[src/rtl/apb_pkg.sv]
// rtl/apb_pkg.sv - shared constants for the APB slave register file
package apb_pkg;

    localparam logic [0:0] ST_IDLE   = 1'b0;
    localparam logic [0:0] ST_ACCESS = 1'b1;

    localparam logic [31:0] ID_VALUE = 32'hA9B0_0001;

    localparam logic [3:0] REG_STATUS = 4'hE;
    localparam logic [3:0] REG_ID     = 4'hF;

    localparam int STATUS_PERR    = 0;
    localparam int STATUS_CNT_LSB = 1;
    localparam int STATUS_CNT_MSB = 4;

    function automatic logic [3:0] sat_inc4(input logic [3:0] v);
        return (v == 4'hF) ? v : v + 4'd1;
    endfunction

endpackage

[src/rtl/apb_regbank.sv]
// rtl/apb_regbank.sv - 14 r/w words, W1C STATUS with error counter, read-only ID
module apb_regbank
    import apb_pkg::*;
(
    input  logic        clk_i,
    input  logic        rst_ni,
    input  logic        wr_en_i,
    input  logic [3:0]  wr_idx_i,
    input  logic [31:0] wr_data_i,
    input  logic [3:0]  rd_idx_i,
    input  logic        perr_set_i,
    input  logic        err_inc_i,
    output logic [31:0] rd_data_o
);

    logic [31:0] regs_q [0:13];
    logic        perr_q, perr_d;
    logic [3:0]  cnt_q, cnt_d;
    logic        wr_status;
    logic [31:0] status_word;

    assign wr_status = wr_en_i && (wr_idx_i == REG_STATUS);

    // Clears are applied first so that a same-cycle set or increment wins.
    always_comb begin
        perr_d = perr_q;
        cnt_d  = cnt_q;
        if (wr_status && wr_data_i[STATUS_PERR]) begin
            perr_d = 1'b0;
        end
        if (wr_status && wr_data_i[STATUS_CNT_LSB]) begin
            cnt_d = 4'd0;
        end
        if (perr_set_i) begin
            perr_d = 1'b1;
        end
        if (err_inc_i) begin
            cnt_d = sat_inc4(cnt_d);
        end
    end

    always_ff @(posedge clk_i or negedge rst_ni) begin
        if (!rst_ni) begin
            for (int i = 0; i < 14; i++) begin
                regs_q[i] <= '0;
            end
            perr_q <= 1'b0;
            cnt_q  <= 4'd0;
        end else begin
            if (wr_en_i && (wr_idx_i < REG_STATUS)) begin
                regs_q[wr_idx_i] <= wr_data_i;
            end
            perr_q <= perr_d;
            cnt_q  <= cnt_d;
        end
    end

    always_comb begin
        status_word = '0;
        status_word[STATUS_PERR] = perr_q;
        status_word[STATUS_CNT_MSB:STATUS_CNT_LSB] = cnt_q;
    end

    always_comb begin
        rd_data_o = '0;
        if (rd_idx_i == REG_ID) begin
            rd_data_o = ID_VALUE;
        end else if (rd_idx_i == REG_STATUS) begin
            rd_data_o = status_word;
        end else begin
            rd_data_o = regs_q[rd_idx_i];
        end
    end

endmodule

[src/rtl/apb_slave_regfile.sv]
// rtl/apb_slave_regfile.sv - APB slave: setup/access FSM, wait states, error decode
module apb_slave_regfile
    import apb_pkg::*;
#(
    parameter logic [31:0] BASE_ADDR   = 32'h8000_0000,
    parameter int          WAIT_STATES = 1
) (
    input  logic        Hclk,
    input  logic        Hresetn,
    input  logic        Psel,
    input  logic        Penable,
    input  logic        Pwrite,
    input  logic [31:0] Paddr,
    input  logic [31:0] Pwdata,
    output logic [31:0] Prdata,
    output logic        Pready,
    output logic        Pslverr
);

    localparam logic [3:0]  WAIT_CNT = WAIT_STATES[3:0];
    localparam logic [25:0] BASE_TAG = BASE_ADDR[31:6];

    logic [0:0]  state_q, state_d;
    logic [3:0]  wcnt_q, wcnt_d;
    logic [31:0] addr_q, addr_d;
    logic        write_q, write_d;
    logic [31:0] wdata_q, wdata_d;

    logic        in_access;
    logic        xfer;
    logic        ready;
    logic        mismatch;
    logic        slverr;
    logic        perr_set;
    logic        wr_en;
    logic [31:0] rd_data;

    assign in_access = (state_q == ST_ACCESS);
    assign xfer      = Psel && Penable;
    assign ready     = in_access && xfer && (wcnt_q == WAIT_CNT);
    assign mismatch  = (Paddr != addr_q) || (Pwrite != write_q) || (Pwdata != wdata_q);

    // Error decode is on the latched setup values, not the live bus.
    assign slverr = (addr_q[1:0] != 2'b00)
                 || (addr_q[31:6] != BASE_TAG)
                 || (write_q && (addr_q[5:2] == REG_ID));

    // Missing setup, abort, or bus values changing under an active transfer.
    assign perr_set = (!in_access && xfer)
                   || (in_access && !xfer)
                   || (in_access && xfer && mismatch);

    assign wr_en   = ready && write_q && !slverr;
    assign Pready  = ready;
    assign Pslverr = ready && slverr;
    assign Prdata  = (ready && !write_q && !slverr) ? rd_data : 32'd0;

    always_comb begin
        state_d = state_q;
        wcnt_d  = wcnt_q;
        addr_d  = addr_q;
        write_d = write_q;
        wdata_d = wdata_q;
        case (state_q)
            ST_IDLE: begin
                if (Psel && !Penable) begin
                    state_d = ST_ACCESS;
                    wcnt_d  = 4'd0;
                    addr_d  = Paddr;
                    write_d = Pwrite;
                    wdata_d = Pwdata;
                end
            end
            default: begin
                if (!xfer || ready) begin
                    state_d = ST_IDLE;
                end else begin
                    wcnt_d = wcnt_q + 4'd1;
                end
            end
        endcase
    end

    always_ff @(posedge Hclk or negedge Hresetn) begin
        if (!Hresetn) begin
            state_q <= ST_IDLE;
            wcnt_q  <= 4'd0;
            addr_q  <= '0;
            write_q <= 1'b0;
            wdata_q <= '0;
        end else begin
            state_q <= state_d;
            wcnt_q  <= wcnt_d;
            addr_q  <= addr_d;
            write_q <= write_d;
            wdata_q <= wdata_d;
        end
    end

    apb_regbank u_regbank (
        .clk_i      (Hclk),
        .rst_ni     (Hresetn),
        .wr_en_i    (wr_en),
        .wr_idx_i   (addr_q[5:2]),
        .wr_data_i  (wdata_q),
        .rd_idx_i   (addr_q[5:2]),
        .perr_set_i (perr_set),
        .err_inc_i  (ready && slverr),
        .rd_data_o  (rd_data)
    );

endmodule

[config.mk]
export PLATFORM = asap7
export DESIGN_NAME = apb_slave_regfile
export DESIGN_NICKNAME = d
export VERILOG_FILES = /design/src/rtl/apb_pkg.sv /design/src/rtl/apb_regbank.sv /design/src/rtl/apb_slave_regfile.sv
export SDC_FILE = /design/constraint.sdc
export NUM_CORES = 1
export LEC_CHECK = 0
export ABC_AREA = 1
export BUFFER_PORTS_ARGS = -buffer_cell BUFx2_ASAP7_75t_R
export CAP_MARGIN = 20
export CORE_UTILIZATION = 50
export CORNER = WC
export CTS_BUF_LIST = BUFx16f_ASAP7_75t_R
export DETAILED_ROUTE_END_ITERATION = 10
export GPL_TIMING_DRIVEN = 0
export PLACE_DENSITY = 0.76
export REMOVE_ABC_BUFFERS = 1
export SYNTH_ARGS = -nofsm -noshare
export SYNTH_HDL_FRONTEND = slang
export SYNTH_SLANG_ARGS = --single-unit
[constraint.sdc]
# times in ps, capacitances in fF
create_clock -name Hclk -period 450 [get_ports Hclk]
set_clock_uncertainty 10 [all_clocks]
set_input_delay 45 -clock Hclk [delete_from_list [all_inputs] [get_ports Hclk]]
set_output_delay 45 -clock Hclk [all_outputs]
set_load 10 [all_outputs]
Word level (Yosys, flattened, before mapping)
Cells that the tools add are included.

storage, ports and cells
  flip-flop bits (word level) = 523
  input bits = 69
  output and inout bits = 34

cells by class
  add/sub/neg operators = 2
  order comparisons = 3
  equality and inequality tests = 9
  multiplexer cells = 20
  bitwise operators = 2
  reduce and logical (&&, ||, !) cells = 35

operator list
  kind                    number
  $bwmux W448             1
  $mux W32                6
  $bmux W32 S4            1
  $demux W32 S4           1
  $ne A32 B32 Y1          2
  $ne A26 B26 Y1 const B  1
  $mux W4                 6
  $logic_and A1 B1 Y1     18
  $eq A4 B4 Y1 const B    3
  $add A4 B1 Y4 const B   2
  $logic_or A1 B1 Y1      7
  $reduce_bool A2 Y1      3
  $ge A5 B5 Y1 const B    1
  $logic_not A1 Y1        5
  $lt A5 B1 Y1 const B    1
  $mux W1                 5
  $not A4 Y5              1
  $eq A4 B1 Y1 const B    1
  $lt A4 B4 Y1 const B    1
  $reduce_and A2 Y1       2
  $ne A2 B2 Y1 const B    1
  $ne A1 B1 Y1            1
  $not A1 Y1              1

Logic depth before layout (Yosys ltp)
Gate-level depths: netlist of run 1.

  depth after elaboration = 11
  gate-level depth with buffers = 12
  gate-level depth less buffers = 11

By module
From an unflattened synthesis of run 1, not the netlist that was laid out.

second synthesis, totals
  cells, all modules = 2897
  area total of the unflattened synthesis = 432.443 sq um

by module, submodules not included
  module             times used  cells an instance  area each (sq um)  seq. area each (sq um)
  apb_regbank        1           2413               362.430            171.723
  apb_slave_regfile  1           484                70.013             26.536

Worst setup path after synthesis of run 1
No wires, ideal clock.

  kind = register -> output
  start = reg addr_q[5]
  end = out Prdata[18]
  data arrival time = 539.3 ps
  required time = 395.0 ps
  path slack = -144.3 ps
  cell stages (with the launch flop) = 9
  path buffers = 1
  cells stage by stage = DFFASRHQNx1 > NOR2x2 > INVx1 > NOR2x1 > INVx1 > BUFx2 > OA22x2 > OA21x2 > AOI211x1

on the way
  word-level cells in the longest chain between the ends = 7

ends and longest elaborated chain
  what                                          line                     source
  from (decl)                                   apb_slave_regfile.sv:25  logic [31:0] addr_q, addr_d;
  from (signal assigned)                        apb_slave_regfile.sv:94  addr_q <= addr_d;
  $not A4 Y5 (not written as such)              apb_regbank.sv:71        rd_data_o = regs_q[rd_idx_i];
  $bmux W32 S4                                  apb_regbank.sv:71
  $mux W32 (not written as such) (2 in series)  apb_regbank.sv:71
  $mux W32                                      apb_regbank.sv:68        end else if (rd_idx_i == REG_STATUS) begin
  $mux W32                                      apb_regbank.sv:66        if (rd_idx_i == REG_ID) begin
  $mux W32 (*)                                  apb_slave_regfile.sv:56  assign Prdata = (ready && !write_q && !slverr) ? rd_data : 32'd0;
  to (decl)                                     apb_slave_regfile.sv:15  output logic [31:0] Prdata,

Every way passes the cells marked *; elsewhere a longest branch is shown, timed or not. The select of a mux whose other input is x is not followed.

Worst setup path after layout of run 1
  start = reg addr_q[3]
  end = out Prdata[0]

Same word-level chain as after synthesis.

==> impl_results.md, run 1 <==
- Sequential element share of the synthesized area: 50.0%
- Worst Hold Class: input pin to flip-flop
- Number of antenna diodes: 0
- Largest net degree at the start of global routing: 72
- Clock-pin slew of the registers on the worst-case setup and hold paths: 30 ps
- Most frequent cells in the layout: DFFASRHQNx1 (523), TIEHIx1 (523), OA21x2 (428)
- Slew headroom: 24.2%
- CTS buffer count: 29
- Vias/cell: 8.34
- Vias in the first global route: 26.9k
- # Max-Cap Violations: 0
- Tot Pwr: 2.55 mW
- GRT Residual Overflow: 0
- Initial Utilization: 50.2%
- Placed cell areas: 446 sq um
- Synth async-reset ratio: 100%
- Post-Syn Area per Cell: 0.161 sq um
- Mapped Cells: 2468
- Setup violations, final: 496
- Synth-to-layout area growth: 35.1%
- Final WL: 12800 microns
- Reg2reg setup slack: -213 ps
- Yosys cell types: 39
- First DRT Iteration DRCs: 1025
- DR pass1 iterations: 5
- Htree depth: 1
- Filler cell count: 2867
- Vias: 31.5k
- Worst Setup Start Kind: flip-flop
- Chip height: 30.2 microns
- Tot GR Track Use: 15.0%
- Area occupied by multi-input gates: 190 sq um
- RSZ-0062 raised after global routing: yes
- Ratio of cells with drive above 1 in the final layout: 46.5%
- First-pass GRT wire length: 16700 microns
- Yosys Warn Count: 1
- Wire per inst: 3.39 microns
- Die width: 30.2 microns
- Synth Flop Type: DFFASRHQNx1
- Final #Nets: 3559
- Sequential cell area: 198 sq um
- Worst-margin pin slew: 243 ps
- Worst IR Drop VDD: 4.91 mV
- DP HPWL: 6940 microns
- Setup CP Type: flip-flop to output port
- Wl on M2: 3300 microns
- Core ar.: 790 sq um
- Max Root-Sink Buffers: 3
- Root Buffer Master: BUFx16f
- Clock sink total: 523
- M3 routed WL: 6460 microns
- CP endpoint kind: output port
- Status: finished, violations left
- Port Buf Inserts: 102
- CTS tree: done
- Tmin final: 711 ps
- Pwr dens: 4750 mW/mm^2
- Final worst-path setup slack: -261 ps
- Final Util: 67.9%
- Final Hold Vio Count: 0
- FP Rows: 104
- Routed wl M4: 2430 microns
- IO Pins: 103
- Critical Path RT: 395 ps
- Fmax: 1410 MHz
- Cell Area, Synth: 397 sq um
- Final Wtd Congestion: 0.568
- Critical path data arrival time: 656 ps
- Non-Filler Cell Area, Final: 536 sq um
- DRC viols: 0
- Die Area: 910 sq um
- Final ANT Viol Nets: 0
- Leak: 7400 nW
- Failing checks: negative setup slack
- Crit Path Max Fanout: 7
- Final clock period utilization by the worst path: 158%
- Final slew viol count: 0
- FF+latch count, synth: 523
- Clock latency on the worst-skew pair: 120 ps
-- area by class of cell --
cell class / instances / area share (%)
Sequential cell: 523 / 37.0
Multi-Input combinational cell: 1571 / 35.5
Timing Repair Buffer: 662 / 18.1
Tie cell: 523 / 4.27
Clock buffer: 29 / 1.74
Inverter: 178 / 1.62
Tap cell: 261 / 1.42
Clock inverter: 25 / 0.318
Timing Repair inverter: 2 / 0.0490
-- timing repair --
| item | in CTS | in global routing |
|---|---|---|
| pin swaps | 53 | 38 |
| cloned | 25 | 24 |
| resized for setup | 459 | 400 |
| setup buffers | 160 | 91 |
| hold endpoints to repair | 235 | 1 |
| setup endpoints to repair | 496 | 496 |
| hold buffers | 137 | 1 |
-- final timing paths --
check | startpoint | endpoint | cells after the start
max | addr_q[3]$_DFFE_PN0P_ | Prdata[0] | 12
min | Penable | u_regbank.perr_q$_DFFE_PN0P_ | 5
max reg2reg | addr_q[3]$_DFFE_PN0P_ | u_regbank.regs_q[218]$_DFFE_PN0P_ | 16
min reg2reg | u_regbank.regs_q[88]$_DFFE_PN0P_ | u_regbank.regs_q[88]$_DFFE_PN0P_ | 1
max in group asynchronous | Hresetn | u_regbank.regs_q[45]$_DFFE_PN0P_ | 6
min in group asynchronous | Hresetn | u_regbank.regs_q[434]$_DFFE_PN0P_ | 4
-- worst max-delay path, cell delays in order (launching register included) --
cell and delay (ps):
DFFASRHQNx1 94, BUFx6f 42, BUFx2 40, NAND2x2 26
BUFx6f 35, NOR2x2 21, INVx3 22, BUFx6f 32
OA21x2 34, OA21x2 32, AND4x1 54, AOI211x1 39
BUFx6f 55
-- Yosys cell counts, types with 7 or more instances --
cell | count | share of area [%]
XOR2x2 | 30 | 1.2
OA221x2 | 32 | 1.9
AO221x1 | 50 | 1.8
BUFx3 | 39 | 0.86
NAND2x2 | 11 | 0.40
XNOR2x2 | 22 | 0.89
INVx1 | 176 | 1.9
AND3x1 | 10 | 0.22
BUFx2 | 115 | 2.1
NAND3x1 | 7 | 0.28
AND2x2 | 10 | 0.22
DFFASRHQNx1 | 523 | 50
OA22x2 | 69 | 2.5
BUFx4f | 10 | 0.29
AND4x1 | 12 | 0.31
OA21x2 | 428 | 11
OAI22x1 | 68 | 2.5
AO21x1 | 75 | 1.7
OAI21x1 | 13 | 0.38
NOR2x1 | 153 | 3.4
AOI211x1 | 29 | 1.3
BUFx6f | 29 | 1.1
OR4x1 | 7 | 0.18
NAND2x1 | 411 | 9.1
AOI21x1 | 68 | 2.0
OR3x1 | 10 | 0.22
AOI22x1 | 25 | 0.92
-- registers in the layout (all words and copies together), names as in the netlist --
name,count
u_regbank.regs_q,448
addr_q,32
wdata_q,32
u_regbank.cnt_q,4
wcnt_q,4
in_access,1
u_regbank.perr_q,1
write_q,1
-- report_power, final --
part | switching [mW] | internal (mW) | leakage (nW)
clock network | 0.400 | 0.362 | 229
logic | 0.423 | 0.355 | 5610
registers | 0.0388 | 0.960 | 1560
-- metrics by stage --
step	setup slack (ps)	TNS, ps	std cells	hold slack, ps
floorplan	-937	-352979	2794	6.75
global placement	-1472	-1232870	3157	72.4
detailed placement	-471	-133171	3299	48.1
CTS	-236	-72285	3674	0.0153
global route	-263	-88199	3774	0.123
finish	-261	-86817	3774	0.252
-- logic make-up after synthesis --
logic type | after synthesis | synth area share (%)
flops | 523 | 50.0
compound gates | 874 | 26.6
xor+xnor | 52 | 2.10
other cells | 1 | 0.0110
buf+inv | 374 | 6.50
simple gates | 644 | 14.8
-- per-layer routing --
metal  global-route usage (%)  part of all wire, %  vias to the layer above
M7                          0                    0                        -
M6                      0.111                 0.19                        0
M5                       2.87                  4.5                       20
M4                       4.92                   19                      497
M3                       31.6                   50                     3635
M2                       34.2                   26                    17400
M1                          -                    -                     9898
Power figures use the tool's default switching activity.
==> run 2: changes to the inputs <==
--- a/config.mk
+++ b/config.mk
@@ -14,2 +14,3 @@
 export DETAILED_ROUTE_END_ITERATION = 10
+export GPL_ROUTABILITY_DRIVEN = 0
 export GPL_TIMING_DRIVEN = 0
==> constraint.sdc (replaced) <==
# times in ps, capacitances in fF
create_clock -name Hclk -period 450 [get_ports Hclk]
set_clock_uncertainty 10 [all_clocks]
set_input_delay 0 -clock Hclk [delete_from_list [all_inputs] [get_ports Hclk]]
set_output_delay 0 -clock Hclk [all_outputs]
set_load 10 [all_outputs]
==> impl_results.md, run 2 (synthesis results as in run 1) <==
- Placed Instances: 3299
- Final worst-path setup slack: -203 ps
- Clock sink total: 523
- DR pass1 iterations: 5
- Critical Path RT: 440 ps
- Worst Setup Start Kind: flip-flop
- Final slew viol count: 0
- Vias in the first global route: 27.6k
- DP HPWL: 6940 microns
- CTS buffer count: 29
- Worst IR Drop VDD: 4.93 mV
- Worst R2R Start: addr_q[3]$_DFFE_PN0P_
- Ratio of cells with drive above 1 in the final layout: 48.0%
- FP Rows: 104
- Worst-margin pin slew: 235 ps
- Setup violations, final: 495
- Final ANT Viol Nets: 0
- Biggest register: u_regbank.regs_q
- Vias/cell: 8.21
- Most frequent CP cell: BUFx6f
- Setup CP Type: flip-flop to output port
- Pwr dens: 4730 mW/mm^2
- Final Hold Vio Count: 0
- Final WL: 13100 microns
- IO Pins: 103
- Vias: 32.1k
- Filler cell count: 2760
- Leak: 7610 nW
- Setup crit start: addr_q[3]$_DFFE_PN0P_
- Core ar.: 790 sq um
- Slew headroom: 26.4%
- GRT Residual Overflow: 0
- Final clock period utilization by the worst path: 145%
- Most frequent cells in the layout: DFFASRHQNx1 (523), TIEHIx1 (523), OA21x2 (428)
- Hold path startpoint: Paddr[17]
- CTS tree: done
- Final #Nets: 3692
- DRC viols: 0
- Placed cell areas: 446 sq um
- Max stage delay on crit path: 94 ps
- First-pass GRT wire length: 17000 microns
- Die Area: 910 sq um
- Max Root-Sink Buffers: 3
- Synth-to-layout area growth: 37.8%
- CP endpoint kind: output port
- # Max-Cap Violations: 0
- Bufs and invs on worst path: 6
- Non-Filler Instances: 3907
- Tmin final: 653 ps
- Crit path cell chain: BUFx6f > BUFx2 > NAND2x2 > BUFx6f > NOR2x2 > INVx3 > BUFx10 > NOR2x1 > AO221x1 > AOI211x1 > AOI211x1 > BUFx6f
- Failing checks: negative setup slack
- Chip height: 30.2 microns
- Largest net degree at the start of global routing: 72
- Worst Hold Class: input pin to flip-flop
- Wire per inst: 3.37 microns
- Die width: 30.2 microns
- Initial Utilization: 50.2%
- Reg2reg setup slack: -189 ps
- Tot GR Track Use: 15.2%
- Post-Route Setup TNS: -73806 ps
- CP delay by family, top: buffers and inverters
- Critical path data arrival time: 643 ps
- Tot Pwr: 2.59 mW
- Fmax: 1530 MHz
- Non-Filler Cell Area, Final: 547 sq um
- First DRT Iteration DRCs: 901
- Status: finished, violations left
- CP max-delay cell: DFFASRHQNx1
- RSZ-0062 raised after global routing: yes
- Largest register FFs: 448
- Htree depth: 1
- Port Buf Inserts: 102
- Number of antenna diodes: 0
- Clock-pin slew of the registers on the worst-case setup and hold paths: 39 ps
- Largest registers: u_regbank.regs_q: 448 flops, addr_q: 32 flops, wdata_q: 32 flops
- Clock latency on the worst-skew pair: 121 ps
- Sequential cell area: 198 sq um
- Crit Path Max Fanout: 14
- Root Buffer Master: BUFx16f
- Area occupied by multi-input gates: 190 sq um
## run 2: cell types whose count changed in the layout (fill, tap and decap cells not counted), sizes merged
cell	previous run	this run
INV	205	206
BUF	691	823
## run 2: repair_timing
item / in CTS / in global routing
setup buffers: 169 / 80
pin swaps: 56 / 49
cloned: 21 / 30
endpoints found under the setup margin: 496 / 495
hold endpoints to repair: 363 / 0
hold buffers: 270 / 0
## run 2: path summary, 6_finish.rpt
kind                                                     end  depth (start not counted)
max                                                Prdata[4]                         12
min                                   addr_q[17]$_DFFE_PN0P_                          6
max reg2reg                u_regbank.regs_q[217]$_DFFE_PN0P_                         15
min reg2reg                     u_regbank.cnt_q[3]$_DFF_PN0_                          1
max in group asynchronous  u_regbank.regs_q[365]$_DFFE_PN0P_                          9
min in group asynchronous  u_regbank.regs_q[254]$_DFFE_PN0P_                          7
## run 2: worst min-delay path, stage by stage
cell,delay (ps)
BUFx2,24
BUFx2,27
BUFx2,30
BUFx2,28
AO21x1,29
BUFx2,28
## run 2: routing by layer
| metal | up-vias | global-route usage (%) | part of all wire [%] | wire length [microns] |
|---|---|---|---|---|
| M7 | - | 0 | 0.053 | 7 |
| M4 | 461 | 4.54 | 19 | 2460 |
| M5 | 14 | 2.96 | 4.0 | 523 |
| M2 | 17600 | 34.3 | 26 | 3420 |
| M1 | 10200 | - | - | - |
| M6 | 4 | 0 | 0.053 | 7 |
| M3 | 3803 | 32.6 | 51 | 6740 |
## run 2: final cells by class
| class | instances | share of cell area [%] |
|---|---|---|
| Sequential cell | 523 | 36.2 |
| Multi-Input combinational cell | 1571 | 34.7 |
| Timing Repair Buffer | 794 | 19.8 |
| Tie cell | 523 | 4.18 |
| Clock buffer | 29 | 1.70 |
| Inverter | 178 | 1.64 |
| Tap cell | 261 | 1.39 |
| Clock inverter | 25 | 0.312 |
| Timing Repair inverter | 3 | 0.0586 |
## run 2: through the flow
stage | setup slack (ps) | utilization (%) | hold WS (ps)
after global routing | -218 | 69.2 | 6.32
final | -203 | 69.2 | 6.05
after CTS | -193 | 65.7 | 0.513
after floorplan | -937 | - | -38.2
after global placement | -1472 | 52.8 | 29.4
after detailed placement | -471 | 56.4 | 3.14
## run 2: power by group
group | total [mW] | internal (mW) | switching [mW]
clock | 0.758 | 0.362 | 0.396
combinational | 0.827 | 0.381 | 0.440
sequential | 1.00 | 0.960 | 0.0395
==> run 3: changes to the inputs <==
Settings changed: ABC_AREA 1 to default.
==> impl_results.md, run 3 <==
- Status: finished, violations left
- Failing checks: max-slew violations, negative setup slack
- Final ANT Viol Nets: 0
- Mapped Cells: 2806
- Post-synth top area share: 46.1%
- Clock latency on the worst-skew pair: 120 ps
- Chip height: 31.3 microns
- Final clock period utilization by the worst path: 162%
- Vias: 35.0k
- Wire per inst: 3.37 microns
- Final WL: 14300 microns
- Setup violations, final: 508
- Reg2reg setup slack: -277 ps
- Critical Path RT: 511 ps
- Clock-pin slew of the registers on the worst-case setup and hold paths: 27 ps
- CTS tree: done
- FP Rows: 108
- Placed Instances: 3648
- Worst Hold Class: input pin to flip-flop
- Worst R2R End: u_regbank.regs_q[331]$_DFFE_PN0P_
- DRC viols: 0
- Synth area leaders: DFFASRHQNx1 (46%), AOI21x1 (11%), AND2x4 (7.1%)
- Leading area contributor after synthesis: DFFASRHQNx1
- Largest net degree at the start of global routing: 71
- Largest registers: u_regbank.regs_q: 448 flops, addr_q: 32 flops, wdata_q: 32 flops
- Port Buf Inserts: 102
- DP HPWL: 7790 microns
- Slew headroom: -8.99%
- Leak: 8850 nW
- Pwr dens: 4480 mW/mm^2
- Final #Nets: 4030
- Max Root-Sink Buffers: 3
- Cell Area, Synth: 430 sq um
- DR pass1 iterations: 6
- Hold path startpoint: Paddr[7]
- Vias/cell: 8.23
- Crit Path Max Fanout: 7
- Final worst-path setup slack: -277 ps
- Synth async-reset ratio: 100%
- Core ar.: 853 sq um
- Final Hold Vio Count: 0
- Vias in the first global route: 29.4k
- Final Util: 67.4%
- FF+latch count, synth: 523
- Largest register FFs: 448
- Yosys cell types: 33
- CTS buffer count: 29
- Filler cell count: 3176
- Ratio of cells with drive above 1 in the final layout: 46.0%
- Most frequent cells in the layout: DFFASRHQNx1 (523), TIEHIx1 (523), BUFx2 (440)
- Critical path data arrival time: 789 ps
- Sequential element share of the synthesized area: 46.1%
- Worst IR Drop VDD: 3.88 mV
- Initial Utilization: 50.4%
- Worst R2R Start: addr_q[3]$_DFFE_PN0P_
- Die width: 31.3 microns
- First-pass GRT wire length: 18800 microns
- Tot GR Track Use: 15.9%
- Final slew viol count: 52
- CP endpoint kind: flip-flop
- Yosys Warn Count: 1
- Post-Syn Area per Cell: 0.153 sq um
- Worst reg2reg path depth: 13
- Setup CP Type: flip-flop to flip-flop
- Number of antenna diodes: 0
- Htree depth: 1
- Most frequent cell after synthesis: DFFASRHQNx1
- Root Buffer Master: BUFx16f
- Die Area: 982 sq um
- GRT Residual Overflow: 0
- Non-Filler Instances: 4255
- Fmax: 1370 MHz
- Synth Flop Type: DFFASRHQNx1
- Worst Setup Start Kind: flip-flop
- IO Pins: 103
- First DRT Iteration DRCs: 878
- Tmin final: 727 ps
- Clock sink total: 523
- Worst-margin pin slew: 349 ps
- Top cells by count, synth: DFFASRHQNx1 (523), AOI21x1 (418), AND2x2 (256), NAND2x1 (224), AND2x4 (210)
- Synth-to-layout area growth: 33.6%
- Hold Path Sink: addr_q[7]$_DFFE_PN0P_
- # Max-Cap Violations: 0
- Biggest register: u_regbank.regs_q
- Min-Delay Path Depth: 5
- RSZ-0062 raised after global routing: yes
run 3: how the worst max path moves through the flow:
stage | slack, ps | cells after the start | start | endpoint
2_1_floorplan | -2950 | 5 | addr_q[3]$_DFFE_PN0P_ | u_regbank.regs_q[224]$_DFFE_PN0P_
3_5_place_dp | -431 | 15 | addr_q[2]$_DFFE_PN0P_ | u_regbank.regs_q[30]$_DFFE_PN0P_
3_3_place_gp | -4229 | 4 | addr_q[3]$_DFFE_PN0P_ | u_regbank.regs_q[232]$_DFFE_PN0P_
5_1_grt | -274 | 13 | addr_q[3]$_DFFE_PN0P_ | u_regbank.regs_q[331]$_DFFE_PN0P_
6_report | -277 | 13 | addr_q[3]$_DFFE_PN0P_ | u_regbank.regs_q[331]$_DFFE_PN0P_
4_1_cts | -256 | 14 | addr_q[3]$_DFFE_PN0P_ | Prdata[30]
run 3: logic make-up (layout without fill, tap and decap cells):
| family | count (synthesis) | count (layout) | synth area share, % |
|---|---|---|---|
| other | 1 | 523 | 0.0102 |
| and+or+nand+nor | 890 | 895 | 21.3 |
| buffers and inverters | 473 | 1124 | 7.86 |
| xor gates and xnor gates | 58 | 58 | 2.16 |
| AOI/OAI and AO/OA | 861 | 861 | 22.6 |
| DFF | 523 | 523 | 46.1 |
run 3: area by class of cell:
| class | instances | area (sq um) | share of cell area, % |
|---|---|---|---|
| inverter | 202 | 9.19 | 1.60 |
| timing repair buffer | 866 | 114 | 19.7 |
| tap | 271 | 7.90 | 1.37 |
| tie | 523 | 22.9 | 3.98 |
| clock inverter | 25 | 1.72 | 0.299 |
| multi-input combinational | 1814 | 212 | 36.9 |
| clock buffer | 29 | 9.30 | 1.62 |
| sequential | 523 | 198 | 34.5 |
| timing repair inverter | 2 | 0.233 | 0.0406 |
run 3: worst max-delay path, stage by stage, from the launching register on:
cell         delay, ps
DFFASRHQNx1        107
BUFx6f              40
BUFx12f             24
BUFx3               29
BUFx12f             27
OR5x1               41
INVx1               28
BUFx3               34
OR5x1              101
OR5x2              100
BUFx6f              43
BUFx12f             35
AND2x4              30
AOI21x1             18
run 3: power breakdown:
part / total [mW] / switching [mW] / internal [mW]
sequential: 1.01 / 0.0734 / 0.934
combinational: 0.803 / 0.392 / 0.404
clock: 0.766 / 0.404 / 0.362
run 3: layer usage:
metal,global-route usage [%],wire length (microns),vias to the layer above
M1,-,-,11100
M2,33.4,3640,19200
M3,33.6,7250,4054
M4,5.69,2570,601
M5,5.19,828,26
M6,0.0191,22,8
M7,0.171,19,-
run 3: stage by stage:
step / setup WS, ps / setup TNS [ps] / instance area [sq um] / total power [mW] / hold WS, ps
after CTS: -256 / -91040 / 557 / 2.47 / 0.307
final: -277 / -116807 / 575 / 2.58 / 6.46
after global routing: -274 / -115545 / 575 / 2.61 / 0.661
after global placement: -4229 / -2264340 / 444 / 1.58 / 29.3
after floorplan: -2950 / -1209950 / 428 / 1.41 / -38.2
after detailed placement: -431 / -147511 / 480 / 1.61 / 13.7
run 3: what timing repair did:
| item | CTS | global route |
|---|---|---|
| gates cloned | 36 | 4 |
| pin swaps | 57 | 47 |
| hold buffers | 257 | 1 |
| hold endpoints to repair | 352 | 2 |
| endpoints found under the setup margin | 505 | 514 |
| setup buffers | 163 | 80 |
